## src/rtl/qpsk_phase_sequencer.sv

```systemverilog
// QPSK phase sequencer: packs serial bits into Gray-mapped dibits and sweeps the
// 16-entry carrier sample index, offset by a quarter cycle per symbol.
module qpsk_phase_sequencer #(
  parameter int unsigned CYCLES_PER_SYMBOL = 4,
  parameter int unsigned SAMPLE_DIV        = 1
) (
  input  logic       clk,
  input  logic       rst_n,
  input  logic       enable,
  input  logic       bit_in,
  input  logic       bit_valid,
  output logic       bit_ready,
  output logic [3:0] select,
  output logic       sample_strobe,
  output logic       symbol_start,
  output logic [1:0] dibit,
  output logic       busy,
  output logic       underrun
);

  localparam logic [7:0] CCNT_LAST = 8'(CYCLES_PER_SYMBOL - 1);
  localparam logic [7:0] DCNT_LAST = 8'(SAMPLE_DIV - 1);

  typedef enum logic {S_IDLE = 1'b0, S_RUN = 1'b1} state_t;

  state_t     state_q, state_d;
  logic       half_q, half_d;
  logic       first_q, first_d;
  logic       pend_valid_q, pend_valid_d;
  logic [1:0] pend_q, pend_d;
  logic [1:0] dibit_q, dibit_d;
  logic [3:0] offset_q, offset_d;
  logic [3:0] idx_q, idx_d;
  logic [3:0] select_q, select_d;
  logic [7:0] ccnt_q, ccnt_d;
  logic [7:0] dcnt_q, dcnt_d;
  logic       strobe_q, strobe_d;
  logic       start_q, start_d;
  logic       busy_q, busy_d;
  logic       underrun_q, underrun_d;
  logic       bit_take;
  logic       load;

  function automatic logic [3:0] gray_offset(input logic [1:0] d);
    case (d)
      2'b00:   gray_offset = 4'd0;
      2'b01:   gray_offset = 4'd4;
      2'b11:   gray_offset = 4'd8;
      default: gray_offset = 4'd12;
    endcase
  endfunction

  // Only the second bit of a pair can stall; the first always has room in first_q.
  assign bit_ready = !(half_q && pend_valid_q);

  always_comb begin
    state_d      = state_q;
    half_d       = half_q;
    first_d      = first_q;
    pend_valid_d = pend_valid_q;
    pend_d       = pend_q;
    dibit_d      = dibit_q;
    offset_d     = offset_q;
    idx_d        = idx_q;
    select_d     = select_q;
    ccnt_d       = ccnt_q;
    dcnt_d       = dcnt_q;
    strobe_d     = 1'b0;
    start_d      = 1'b0;
    busy_d       = busy_q;
    underrun_d   = 1'b0;
    load         = 1'b0;
    bit_take     = bit_valid && bit_ready;

    case (state_q)
      S_IDLE: begin
        select_d = 4'd0;
        busy_d   = 1'b0;
        idx_d    = 4'd0;
        ccnt_d   = 8'd0;
        dcnt_d   = 8'd0;
        if (enable && pend_valid_q) load = 1'b1;
      end
      default: begin
        busy_d = 1'b1;
        if (dcnt_q == DCNT_LAST) begin
          dcnt_d = 8'd0;
          if (idx_q == 4'd15 && ccnt_q == CCNT_LAST) begin
            // Symbol boundary: chain the next symbol or fall back to idle.
            if (enable && pend_valid_q) begin
              load = 1'b1;
            end else begin
              state_d    = S_IDLE;
              busy_d     = 1'b0;
              select_d   = 4'd0;
              idx_d      = 4'd0;
              ccnt_d     = 8'd0;
              underrun_d = enable;
            end
          end else begin
            idx_d = idx_q + 4'd1;
            if (idx_q == 4'd15) ccnt_d = ccnt_q + 8'd1;
            select_d = offset_q + idx_d;
            strobe_d = 1'b1;
          end
        end else begin
          dcnt_d = dcnt_q + 8'd1;
        end
      end
    endcase

    if (load) begin
      offset_d     = gray_offset(pend_q);
      dibit_d      = pend_q;
      select_d     = gray_offset(pend_q);
      idx_d        = 4'd0;
      ccnt_d       = 8'd0;
      dcnt_d       = 8'd0;
      strobe_d     = 1'b1;
      start_d      = 1'b1;
      busy_d       = 1'b1;
      state_d      = S_RUN;
      pend_valid_d = 1'b0;
    end

    // A second bit is never taken while pending is full, so this cannot collide with load.
    if (bit_take) begin
      if (!half_q) begin
        first_d = bit_in;
        half_d  = 1'b1;
      end else begin
        pend_d       = {first_q, bit_in};
        pend_valid_d = 1'b1;
        half_d       = 1'b0;
      end
    end
  end

  always_ff @(posedge clk or negedge rst_n) begin
    if (!rst_n) begin
      state_q      <= S_IDLE;
      half_q       <= 1'b0;
      first_q      <= 1'b0;
      pend_valid_q <= 1'b0;
      pend_q       <= 2'd0;
      dibit_q      <= 2'd0;
      offset_q     <= 4'd0;
      idx_q        <= 4'd0;
      select_q     <= 4'd0;
      ccnt_q       <= 8'd0;
      dcnt_q       <= 8'd0;
      strobe_q     <= 1'b0;
      start_q      <= 1'b0;
      busy_q       <= 1'b0;
      underrun_q   <= 1'b0;
    end else begin
      state_q      <= state_d;
      half_q       <= half_d;
      first_q      <= first_d;
      pend_valid_q <= pend_valid_d;
      pend_q       <= pend_d;
      dibit_q      <= dibit_d;
      offset_q     <= offset_d;
      idx_q        <= idx_d;
      select_q     <= select_d;
      ccnt_q       <= ccnt_d;
      dcnt_q       <= dcnt_d;
      strobe_q     <= strobe_d;
      start_q      <= start_d;
      busy_q       <= busy_d;
      underrun_q   <= underrun_d;
    end
  end

  assign select        = select_q;
  assign sample_strobe = strobe_q;
  assign symbol_start  = start_q;
  assign dibit         = dibit_q;
  assign busy          = busy_q;
  assign underrun      = underrun_q;

endmodule

```

## config.mk

```make
export PLATFORM = asap7
export DESIGN_NAME = qpsk_phase_sequencer
export DESIGN_NICKNAME = d
export VERILOG_FILES = /design/src/rtl/qpsk_phase_sequencer.sv
export SDC_FILE = /design/constraint.sdc
export NUM_CORES = 1
export LEC_CHECK = 0
export BUFFER_PORTS_ARGS = -buffer_cell BUFx4_ASAP7_75t_R
export CORE_MARGIN = 1
export CORE_UTILIZATION = 40
export CORNER = BC
export DETAILED_ROUTE_END_ITERATION = 8
export HOLD_SLACK_MARGIN = 6.0
export PLACE_DENSITY = 0.68
export SYNTH_ARGS = -nofsm -noshare
export SYNTH_HDL_FRONTEND = slang
export SYNTH_SLANG_ARGS = --single-unit
```

## constraint.sdc

```tcl
# times in ps, capacitances in fF
create_clock -name clk -period 420 [get_ports clk]
set_input_delay 21 -clock clk [delete_from_list [all_inputs] [get_ports clk]]
set_output_delay 21 -clock clk [all_outputs]
set_load 10 [all_outputs]
```

==> results.json, run 1 <==
{
  "synth-seq-cells": 34,
  "critical_path_class": "reg -> out",
  "ant_nets": 0,
  "final_max_slew_viol_count": 0,
  "synth_cells": 171,
  "cts_buffer_depth": 2,
  "p_per_area_nw_per_um2": 6870,
  "cts_sinks": 34,
  "setup_viol": 0,
  "p_leak_nw": 17.5,
  "synth_area_leaders": "DFFASRHQNx1 49%, XNOR2x2 5.5%, AND3x1 4.0%",
  "gp_congestion": 0.551,
  "drt-pass1-iter-count": 3,
  "worstPathArrival_ps": 216,
  "fmax_ghz": 4.22,
  "vias": 1564,
  "pin_count": 16,
  "synth_top_area_share_pct": 49.5,
  "min_to": "half_q$_DFFE_PN0P_",
  "drive_gt1_share_pct": 35.5,
  "grt_pass1_wl_um": 666,
  "min-delay-start": "bit_valid",
  "final_cell_mix": "34 x DFFASRHQNx1, 34 x TIEHIx1, 22 x INVx1, 15 x BUFx4, 13 x BUFx2",
  "fin_crit_sh_pct": 56.4,
  "fin_hold_ws_ps": 10.1,
  "synth_async_sr_flop_share_pct": 100,
  "worst_pin_slew_ps": 103,
  "slew_headroom_pct": 67.8,
  "p_comb_share_pct": 16.5,
  "crit_path_end_kind": "output port",
  "worst_clock_skew_ps": 3.62,
  "irDropWorstVdd_mv": 1.56,
  "timing.rr.end": "ccnt_q[3]$_DFFE_PN0P_",
  "cts.clk_slew.worst_paths_ps": 24,
  "cp_max_fo": 19,
  "port_buffers": 15,
  "chipWidth_um": 10.1,
  "ys_seq_area_share_pct": 49.5,
  "p_switching_w": 0.0000651,
  "synth_top_cell_by_area": "DFFASRHQNx1",
  "synth_comb_area_leader": "simple AND/OR/NAND/NOR gates",
  "n_antenna_cell": 0,
  "wirelength_um": 392,
  "min_path_cells": 4,
  "clk_latency_ps": 38,
  "hold_path.class": "in -> reg",
  "required_ps": 399,
  "yosys_warnings": 1,
  "cts_root_buf": "BUFx2",
  "nFillCells": 329,
  "tns_ps": 0,
  "post_drt_wl_per_cell_um": 1.37,
  "r2r_slack_ps": 218,
  "p_int_w": 0.000152,
  "die_area_um2": 101,
  "grt_max_degree": 34,
  "drc": 0,
  "cts_tree": "done",
  "finalNetCount": 232,
  "ys_types": 31,
  "grt.overflow.total": 0,
  "start_util_pct": 41.6,
  "synth_xor_area_share_pct": 9.97,
  "syn_to_final_growth_pct": 21.3,
  "timing.rr.start": "dcnt_q[0]$_DFF_PN0_",
  "clkPwrFrac_pct": 39.5,
  "status": "complete, no violations",
  "period_minus_slack_ps": 237,
  "avgSynthCellArea_um2": 0.152,
  "rows": 29,
  "grt_usage_pct": 5.20,
  "final_hold_viol_count": 0,
  "synthSimpleGateAreaFrac_pct": 24.5,
  "die_h_um": 10.1,
  "drt_iter0_drc": 20,
  "synth_area_um2": 26.0,
  "synth-compound-area-share_pct": 9.85,
  "core_area_um2": 62.6,
  "reg2regPathDepth": 5,
  "yosys_most_used_dff": "DFFASRHQNx1",
  "p_sw_share_pct": 30.0,
  "grt_pass1_vias": 1499,
  "synth_adder_area_share_pct": 0.504,
  "rsz0062_at_grt": "false",
  "seqPwrFrac_pct": 44.0,
  "avgViaCountPerCell": 5.47,
  "cts_made_buffers": 5,
  "htreeDepth": 2,
  "start_kind": "flop",
  "dp_hpwl_um": 279,
  "cap_violations": 0
}
how the worst max path moves through the flow:
stage	from	end	slack [ps]	depth (start not counted)
final	busy$_DFF_PN0_	busy	183	2
after floorplan	dcnt_q[0]$_DFF_PN0_	ccnt_q[3]$_DFFE_PN0P_	229	5
after global routing	busy$_DFF_PN0_	busy	172	2
after CTS	busy$_DFF_PN0_	busy	181	2
after detailed placement	dcnt_q[0]$_DFF_PN0_	ccnt_q[3]$_DFFE_PN0P_	222	5
after global placement	dcnt_q[0]$_DFF_PN0_	ccnt_q[3]$_DFFE_PN0P_	224	5
power groups by stage:
stage,combinational (W),clock [W],sequential (W)
finish,0.0000358,0.0000856,0.0000955
global route,0.0000377,0.0000899,0.0000960
CTS,0.0000357,0.0000868,0.0000956
detailed placement,0.0000342,0,0.0000982
global placement,0.0000337,0,0.0000982
floorplan,0.0000270,0,0.0000975
layer usage:
| metal | track usage, % | vias up | routed length [um] |
|---|---|---|---|
| M1 | - | 633 | - |
| M2 | 11.7 | 861 | 169 |
| M3 | 10.2 | 55 | 184 |
| M4 | 1.91 | 15 | 28 |
| M5 | 1.56 | 0 | 11 |
| M6 | 0 | 0 | 0 |
| M7 | 0 | - | 0 |
layout make-up:
type                    instances  area, um^2  share of cell area [%]
clock buffers                   8       0.846                    2.68
multi-input cells             108        11.7                    36.9
inverters                      22       0.962                    3.05
flip-flops and latches         34        12.9                    40.8
tie cells                      34        1.49                    4.71
well taps                      58        1.69                    5.36
repair buffers                 22        2.04                    6.46
cells in the mapped netlist, types with 4 or more instances:
cell,instances
OR3x1,6
AND2x2,11
NAND2x1,11
OA21x2,10
INVx1,22
AND4x1,4
NOR2x1,7
DFFASRHQNx1,34
BUFx2,5
AO21x1,5
AND3x1,12
XNOR2x2,9
XOR2x2,5
AND4x2,4
cell families (layout without fill, tap and decap cells):
kind of cell	count (synthesis)	after routing
simple gates	67	67
other cells	1	34
buf+inv	28	52
flops	34	34
xor+xnor	16	16
fa+ha+maj	1	1
compound gates	24	24
registers in the layout (all words and copies together) (netlist names), 2 cells and up:
register / count
pend_q: 2
dcnt_q: 8
ccnt_q: 8
select: 2
idx_q: 4
offset_q: 2
worst max-delay path: stages, from the launching register on:
cell,delay (ps)
DFFASRHQNx1,71
INVx1,62
BUFx4,43
metrics by stage:
stage	total power (W)	instance area, um^2	util (%)	setup slack, ps	cells
after floorplan	0.000124	27.5	-	229	204
after global placement	0.000132	30.2	48.3	224	271
after detailed placement	0.000132	30.2	48.3	222	271
after CTS	0.000218	31.6	50.5	181	286
after global routing	0.000224	31.6	50.5	172	286
final	0.000217	31.6	50.5	183	286
what timing repair did:
item	in CTS	in global routing
hold endpoints to repair	38	0
hold buffers	7	0
setup buffers	0	0
resized for setup	0	0
Note: power is estimated with default switching activity, not from simulation.
==> run 2, diff against run 1 <==
- ABC_AREA: unset -> 1
- PLACE_DENSITY: 0.68 -> 0.7
- clock period: 420 -> 200 ps (I/O delays scaled with it)
==> results.json, run 2 <==
{
  "p_per_area_nw_per_um2": 33300,
  "worst_clock_skew_ps": 2.93,
  "grt_pass1_vias": 1685,
  "synth_cells": 192,
  "start_kind": "flop",
  "gp_congestion": 0.509,
  "chipWidth_um": 10.2,
  "ant_nets": 0,
  "status": "complete, no violations",
  "dp_slack_ps": 15.0,
  "grt_pass1_wl_um": 739,
  "drc": 0,
  "synth_top_cell_by_area": "DFFASRHQNx1",
  "vias": 1745,
  "crit_top_cell": "AOI21x1",
  "yosys.cell_count.top_type": "DFFASRHQNx1",
  "avgSynthCellArea_um2": 0.142,
  "reg_top3": "ccnt_q x8, dcnt_q x8, idx_q x4",
  "synth_area_leaders": "DFFASRHQNx1 47%, AOI21x1 6.4%, NOR2x1 5.5%",
  "cts_setup_buffers": 0,
  "cts_tree": "done",
  "crit_path_end_kind": "flop",
  "cts.clk_slew.worst_paths_ps": 22,
  "grt_max_degree": 35,
  "synth_area_um2": 27.2,
  "dp_hpwl_um": 324,
  "cts_made_buffers": 5,
  "synth_async_sr_flop_share_pct": 100,
  "ys_seq_area_share_pct": 47.4,
  "multi_input_area_um2": 12.2,
  "required_ps": 223,
  "rows": 30,
  "cp_slowest_cell": "DFFASRHQNx1",
  "dpl-instance-area_um2": 32.1,
  "slowest_delay_ps": 57,
  "die_area_um2": 105,
  "nFillCells": 377,
  "yosys_most_used_dff": "DFFASRHQNx1",
  "port_buffers": 15,
  "htreeDepth": 2,
  "clk_latency_ps": 37,
  "start_util_pct": 40.9,
  "syn_to_final_growth_pct": 22.2,
  "critical_path_class": "reg -> reg",
  "synth_top_cells_by_count": "34 x DFFASRHQNx1, 32 x INVx1, 17 x NOR2x1",
  "crit_chain": "NOR2x2 -> BUFx3 -> AOI21x1 -> INVx1 -> AOI21x1 -> INVx1 -> AOI21x1 -> OAI21x1 -> AOI21x1",
  "grt_usage_pct": 5.65,
  "synth-seq-cells": 34,
  "worst_pin_slew_ps": 117,
  "crit_family": "flip-flops",
  "setup_viol": 0,
  "core_area_um2": 66.5,
  "cts_buffer_depth": 2,
  "p_leak_nw": 16.4,
  "final_cell_mix": "34 x DFFASRHQNx1, 34 x TIEHIx1, 32 x INVx1, 17 x NOR2x1, 16 x NAND2x1",
  "rsz0062_at_grt": "false",
  "hold_path.class": "in -> reg",
  "stdcell_area_um2": 33.2,
  "avgViaCountPerCell": 5.50,
  "ys_types": 28,
  "period_minus_slack_ps": 189,
  "finalNetCount": 262,
  "cts_sinks": 34,
  "worstPathArrival_ps": 212,
  "final_max_slew_viol_count": 0,
  "drt_iter0_drc": 33,
  "wirelength_um": 422,
  "setup_slack_ps": 11.0,
  "seq_area_um2": 12.9,
  "power_w": 0.00111,
  "cts_resized": 0,
  "pin_count": 16,
  "slew_headroom_pct": 63.3,
  "grt.overflow.total": 0,
  "r2r_slack_ps": 11,
  "cap_violations": 0,
  "drive_gt1_share_pct": 26.8,
  "post_drt_wl_per_cell_um": 1.33,
  "drt-pass1-iter-count": 3,
  "fin_crit_sh_pct": 94.5,
  "synth_top_area_share_pct": 47.4,
  "cp_num_buf_inv": 3,
  "n_antenna_cell": 0,
  "cp_max_fo": 4,
  "yosys_warnings": 1,
  "irDropWorstVdd_mv": 5.56,
  "final_hold_viol_count": 0,
  "cts_root_buf": "BUFx2",
  "fmax_ghz": 5.29,
  "die_h_um": 10.2,
  "tns_ps": 0
}
## run 2: cell types whose count changed after synthesis, sizes merged, moves of 3 or more
cell   previous run  this run
AND4              8         0
XNOR2            11         0
OR3               7         2
NAND2            11        18
AND3             12         9
AOI21             3        15
NAND3             0         3
INV              22        33
OAI21             1         9
NOR2              8        20
NOR3              0         3
## run 2: worst reg2reg max path, stage by stage, from the launching register on
cell         delay, ps
DFFASRHQNx1         57
NOR2x2              17
BUFx3               20
AOI21x1             13
INVx1               15
AOI21x1             15
INVx1                9
AOI21x1             11
OAI21x1              8
AOI21x1             10
## run 2: cell type report
class | instances | share of cell area (%)
Clock buffer | 7 | 1.54
Inverter | 33 | 4.43
Tap cell | 60 | 5.26
Sequential cell | 34 | 38.8
Multi-Input combinational cell | 117 | 36.8
Tie cell | 34 | 4.47
Timing Repair Buffer | 32 | 8.73
## run 2: cells by family after synthesis
family                    synth area share (%)
and+or+nand+nor                           26.2
xor gates and xnor gates                  1.77
other                                    0.161
AOI/OAI and AO/OA                         17.0
buffers and inverters                     7.50
DFF                                       47.4
## run 2: where the power goes
| group | switching (W) | total (W) | internal, W |
|---|---|---|---|
| Sequential | 0.0000666 | 0.000376 | 0.000309 |
| Combinational | 0.000353 | 0.000605 | 0.000252 |
| Clock | 0.0000794 | 0.000126 | 0.0000465 |
| Total | 0.000499 | 0.00111 | 0.000608 |
## run 2: final timing paths
check / from / end / depth (start not counted)
worst min register to register: offset_q[2]$_DFFE_PN0P_ / offset_q[2]$_DFFE_PN0P_ / 1
worst max register to register: idx_q[0]$_DFFE_PN0P_ / select[3]$_DFFE_PN0P_ / 9
max in group asynchronous: rst_n / select[2]$_DFFE_PN0P_ / 3
min in group asynchronous: rst_n / ccnt_q[5]$_DFFE_PN0P_ / 3
worst max-delay path: idx_q[0]$_DFFE_PN0P_ / select[3]$_DFFE_PN0P_ / 9
worst min-delay path: bit_in / first_q$_DFFE_PN0P_ / 4
## run 2: metal layers
| metal | wire length (um) | share of wire, % | global-route usage, % |
|---|---|---|---|
| M2 | 165 | 39 | 12.3 |
| M3 | 216 | 51 | 11.5 |
| M4 | 31 | 7.3 | 2.36 |
| M5 | 9 | 2.1 | 1.33 |
| M6 | 0 | 0 | 0 |
| M7 | 0 | 0 | 0 |
## run 2: what timing repair did
action                     4_1_cts  5_1_grt
hold endpoints to repair        39        0
setup endpoints to repair        0        0
hold buffers                     8        0
## run 2: through the flow
stage               util (%)  hold slack [ps]  instances
finish                  50.0             10.8        317
global route            50.0             9.55        317
CTS                     50.0             9.50        317
detailed placement      48.4             22.7        302
global placement        48.4             23.1        302
floorplan                  -            -6.90        225
==> run 3, diff against run 2 <==
- CORE_UTILIZATION: 40 -> 46
- PLACE_DENSITY: 0.7 -> 0.77
==> results.json, run 3 (same netlist as run 2, synthesis figures left out) <==
{
  "port_buffers": 15,
  "avgViaCountPerCell": 5.67,
  "post_drt_wl_per_cell_um": 1.38,
  "dpl-instance-area_um2": 31.9,
  "rsz0062_at_grt": "false",
  "core_area_um2": 57.6,
  "die_area_um2": 93.9,
  "clk_latency_ps": 39,
  "wl_m4_um": 34,
  "pin_count": 16,
  "p_per_area_nw_per_um2": 33900,
  "p_leak_nw": 16.3,
  "dp_hpwl_um": 324,
  "drt_iter0_drc": 21,
  "start_util_pct": 47.3,
  "syn_to_final_growth_pct": 21.5,
  "worst_clock_skew_ps": 3.50,
  "final_util_pct": 57.4,
  "grt_pass1_wl_um": 737,
  "drive_gt1_share_pct": 26.6,
  "dr_wl_m3_um": 221,
  "nFillCells": 320,
  "irDropWorstVdd_mv": 6.86,
  "final_hold_viol_count": 0,
  "setup_viol": 0,
  "stdcell_area_um2": 33.1,
  "chipWidth_um": 9.69,
  "grt_max_degree": 35,
  "tns_ps": 0,
  "cts.clk_slew.worst_paths_ps": 26,
  "hold_path.class": "in -> reg",
  "drc": 0,
  "rows": 28,
  "min-delay-start": "bit_in",
  "worst_pin_slew_ps": 127,
  "wl_m2_um": 168,
  "grt_pass1_vias": 1665,
  "cts_made_buffers": 5,
  "power_w": 0.00112,
  "final_max_slew_viol_count": 0,
  "slew_headroom_pct": 60.4,
  "fin_crit_sh_pct": 95.5,
  "final_cell_mix": "34 x DFFASRHQNx1, 34 x TIEHIx1, 32 x INVx1, 17 x NOR2x1, 16 x NAND2x1",
  "cap_violations": 0,
  "crit_path_end_kind": "flop",
  "required_ps": 226,
  "cts_setup_buffers": 0,
  "worstPathArrival_ps": 217,
  "crit_path_start": "dcnt_q[7]$_DFF_PN0_",
  "cts_sinks": 34,
  "gp_congestion": 0.570,
  "cts_root_buf": "BUFx2",
  "critical_path_class": "reg -> reg",
  "wirelength_um": 431,
  "ant_nets": 0,
  "htreeDepth": 2,
  "grt.overflow.total": 0,
  "n_antenna_cell": 0,
  "finalNetCount": 260,
  "period_minus_slack_ps": 191,
  "r2r_slack_ps": 9,
  "grt_usage_pct": 5.95,
  "start_kind": "flop",
  "cts_tree": "done",
  "reg_top3": "ccnt_q x8, dcnt_q x8, idx_q x4",
  "vias": 1768,
  "die_h_um": 9.69,
  "fmax_ghz": 5.24,
  "cp_max_fo": 9,
  "timing.rr.start": "dcnt_q[7]$_DFF_PN0_",
  "status": "complete, no violations",
  "cts_buffer_depth": 2,
  "drt-pass1-iter-count": 3
}
-- run 3: cell count changes in the layout (fill, tap and decap cells not counted), sizes merged --
cell	change
BUF	-4
INV	+3
-- run 3: final timing paths --
kind,to,cells past startpoint
setup / recovery,dibit[0]$_DFFE_PN0P_,7
min in group asynchronous,dcnt_q[5]$_DFF_PN0_,3
max in group asynchronous,ccnt_q[2]$_DFFE_PN0P_,3
hold / removal,first_q$_DFFE_PN0P_,4
setup reg to reg,dibit[0]$_DFFE_PN0P_,7
hold reg to reg,offset_q[2]$_DFFE_PN0P_,1
-- run 3: critical path: stages (launching register included) --
cell and delay [ps]:
DFFASRHQNx1 54, AND2x2 22, NAND2x1 13, OAI21x1 18, NAND2x1 17, NOR2x2 22
NAND2x1 13, OA21x2 17
-- run 3: per-stage QoR --
step	hold slack [ps]	worst slack, ps	std cells
after global routing	6.75	2.53	312
after CTS	7.62	9.14	312
final	8.72	9.01	312
after global placement	22.7	16.0	296
after floorplan	-6.90	4.56	225
after detailed placement	22.7	14.2	296
-- run 3: layout make-up --
| type | count | area (um^2) | share of cell area, % |
|---|---|---|---|
| clock buffers | 5 | 0.365 | 1.10 |
| clock inverters | 3 | 0.248 | 0.750 |
| inverters | 33 | 1.47 | 4.46 |
| multi-input cells | 117 | 12.2 | 37.0 |
| flip-flops and latches | 34 | 12.9 | 39.0 |
| well taps | 56 | 1.63 | 4.94 |
| tie cells | 34 | 1.49 | 4.50 |
| repair buffers | 30 | 2.73 | 8.25 |
-- run 3: what timing repair did --
action | CTS | global route
setup endpoints to repair | 0 | 0
hold buffers | 8 | 0
hold endpoints to repair | 39 | 0
gates resized for setup | 0 | 0
-- run 3: report_power, final --
| part | switching, W | leakage [nW] | total (W) | internal, W |
|---|---|---|---|---|
| clock network | 0.0000967 | 0.397 | 0.000140 | 0.0000432 |
| registers | 0.0000705 | 3.78 | 0.000380 | 0.000309 |
| logic | 0.000353 | 12.1 | 0.000601 | 0.000248 |
| total | 0.000520 | 16.3 | 0.00112 | 0.000600 |
-- run 3: routing by layer --
| metal | up-vias | part of all wire [%] | GRT usage, % |
|---|---|---|---|
| M1 | 700 | - | - |
| M2 | 981 | 39 | 13.4 |
| M3 | 78 | 51 | 12.0 |
| M4 | 9 | 7.9 | 2.11 |
| M5 | 0 | 1.6 | 1.45 |
| M6 | 0 | 0 | 0 |
| M7 | - | 0 | 0 |
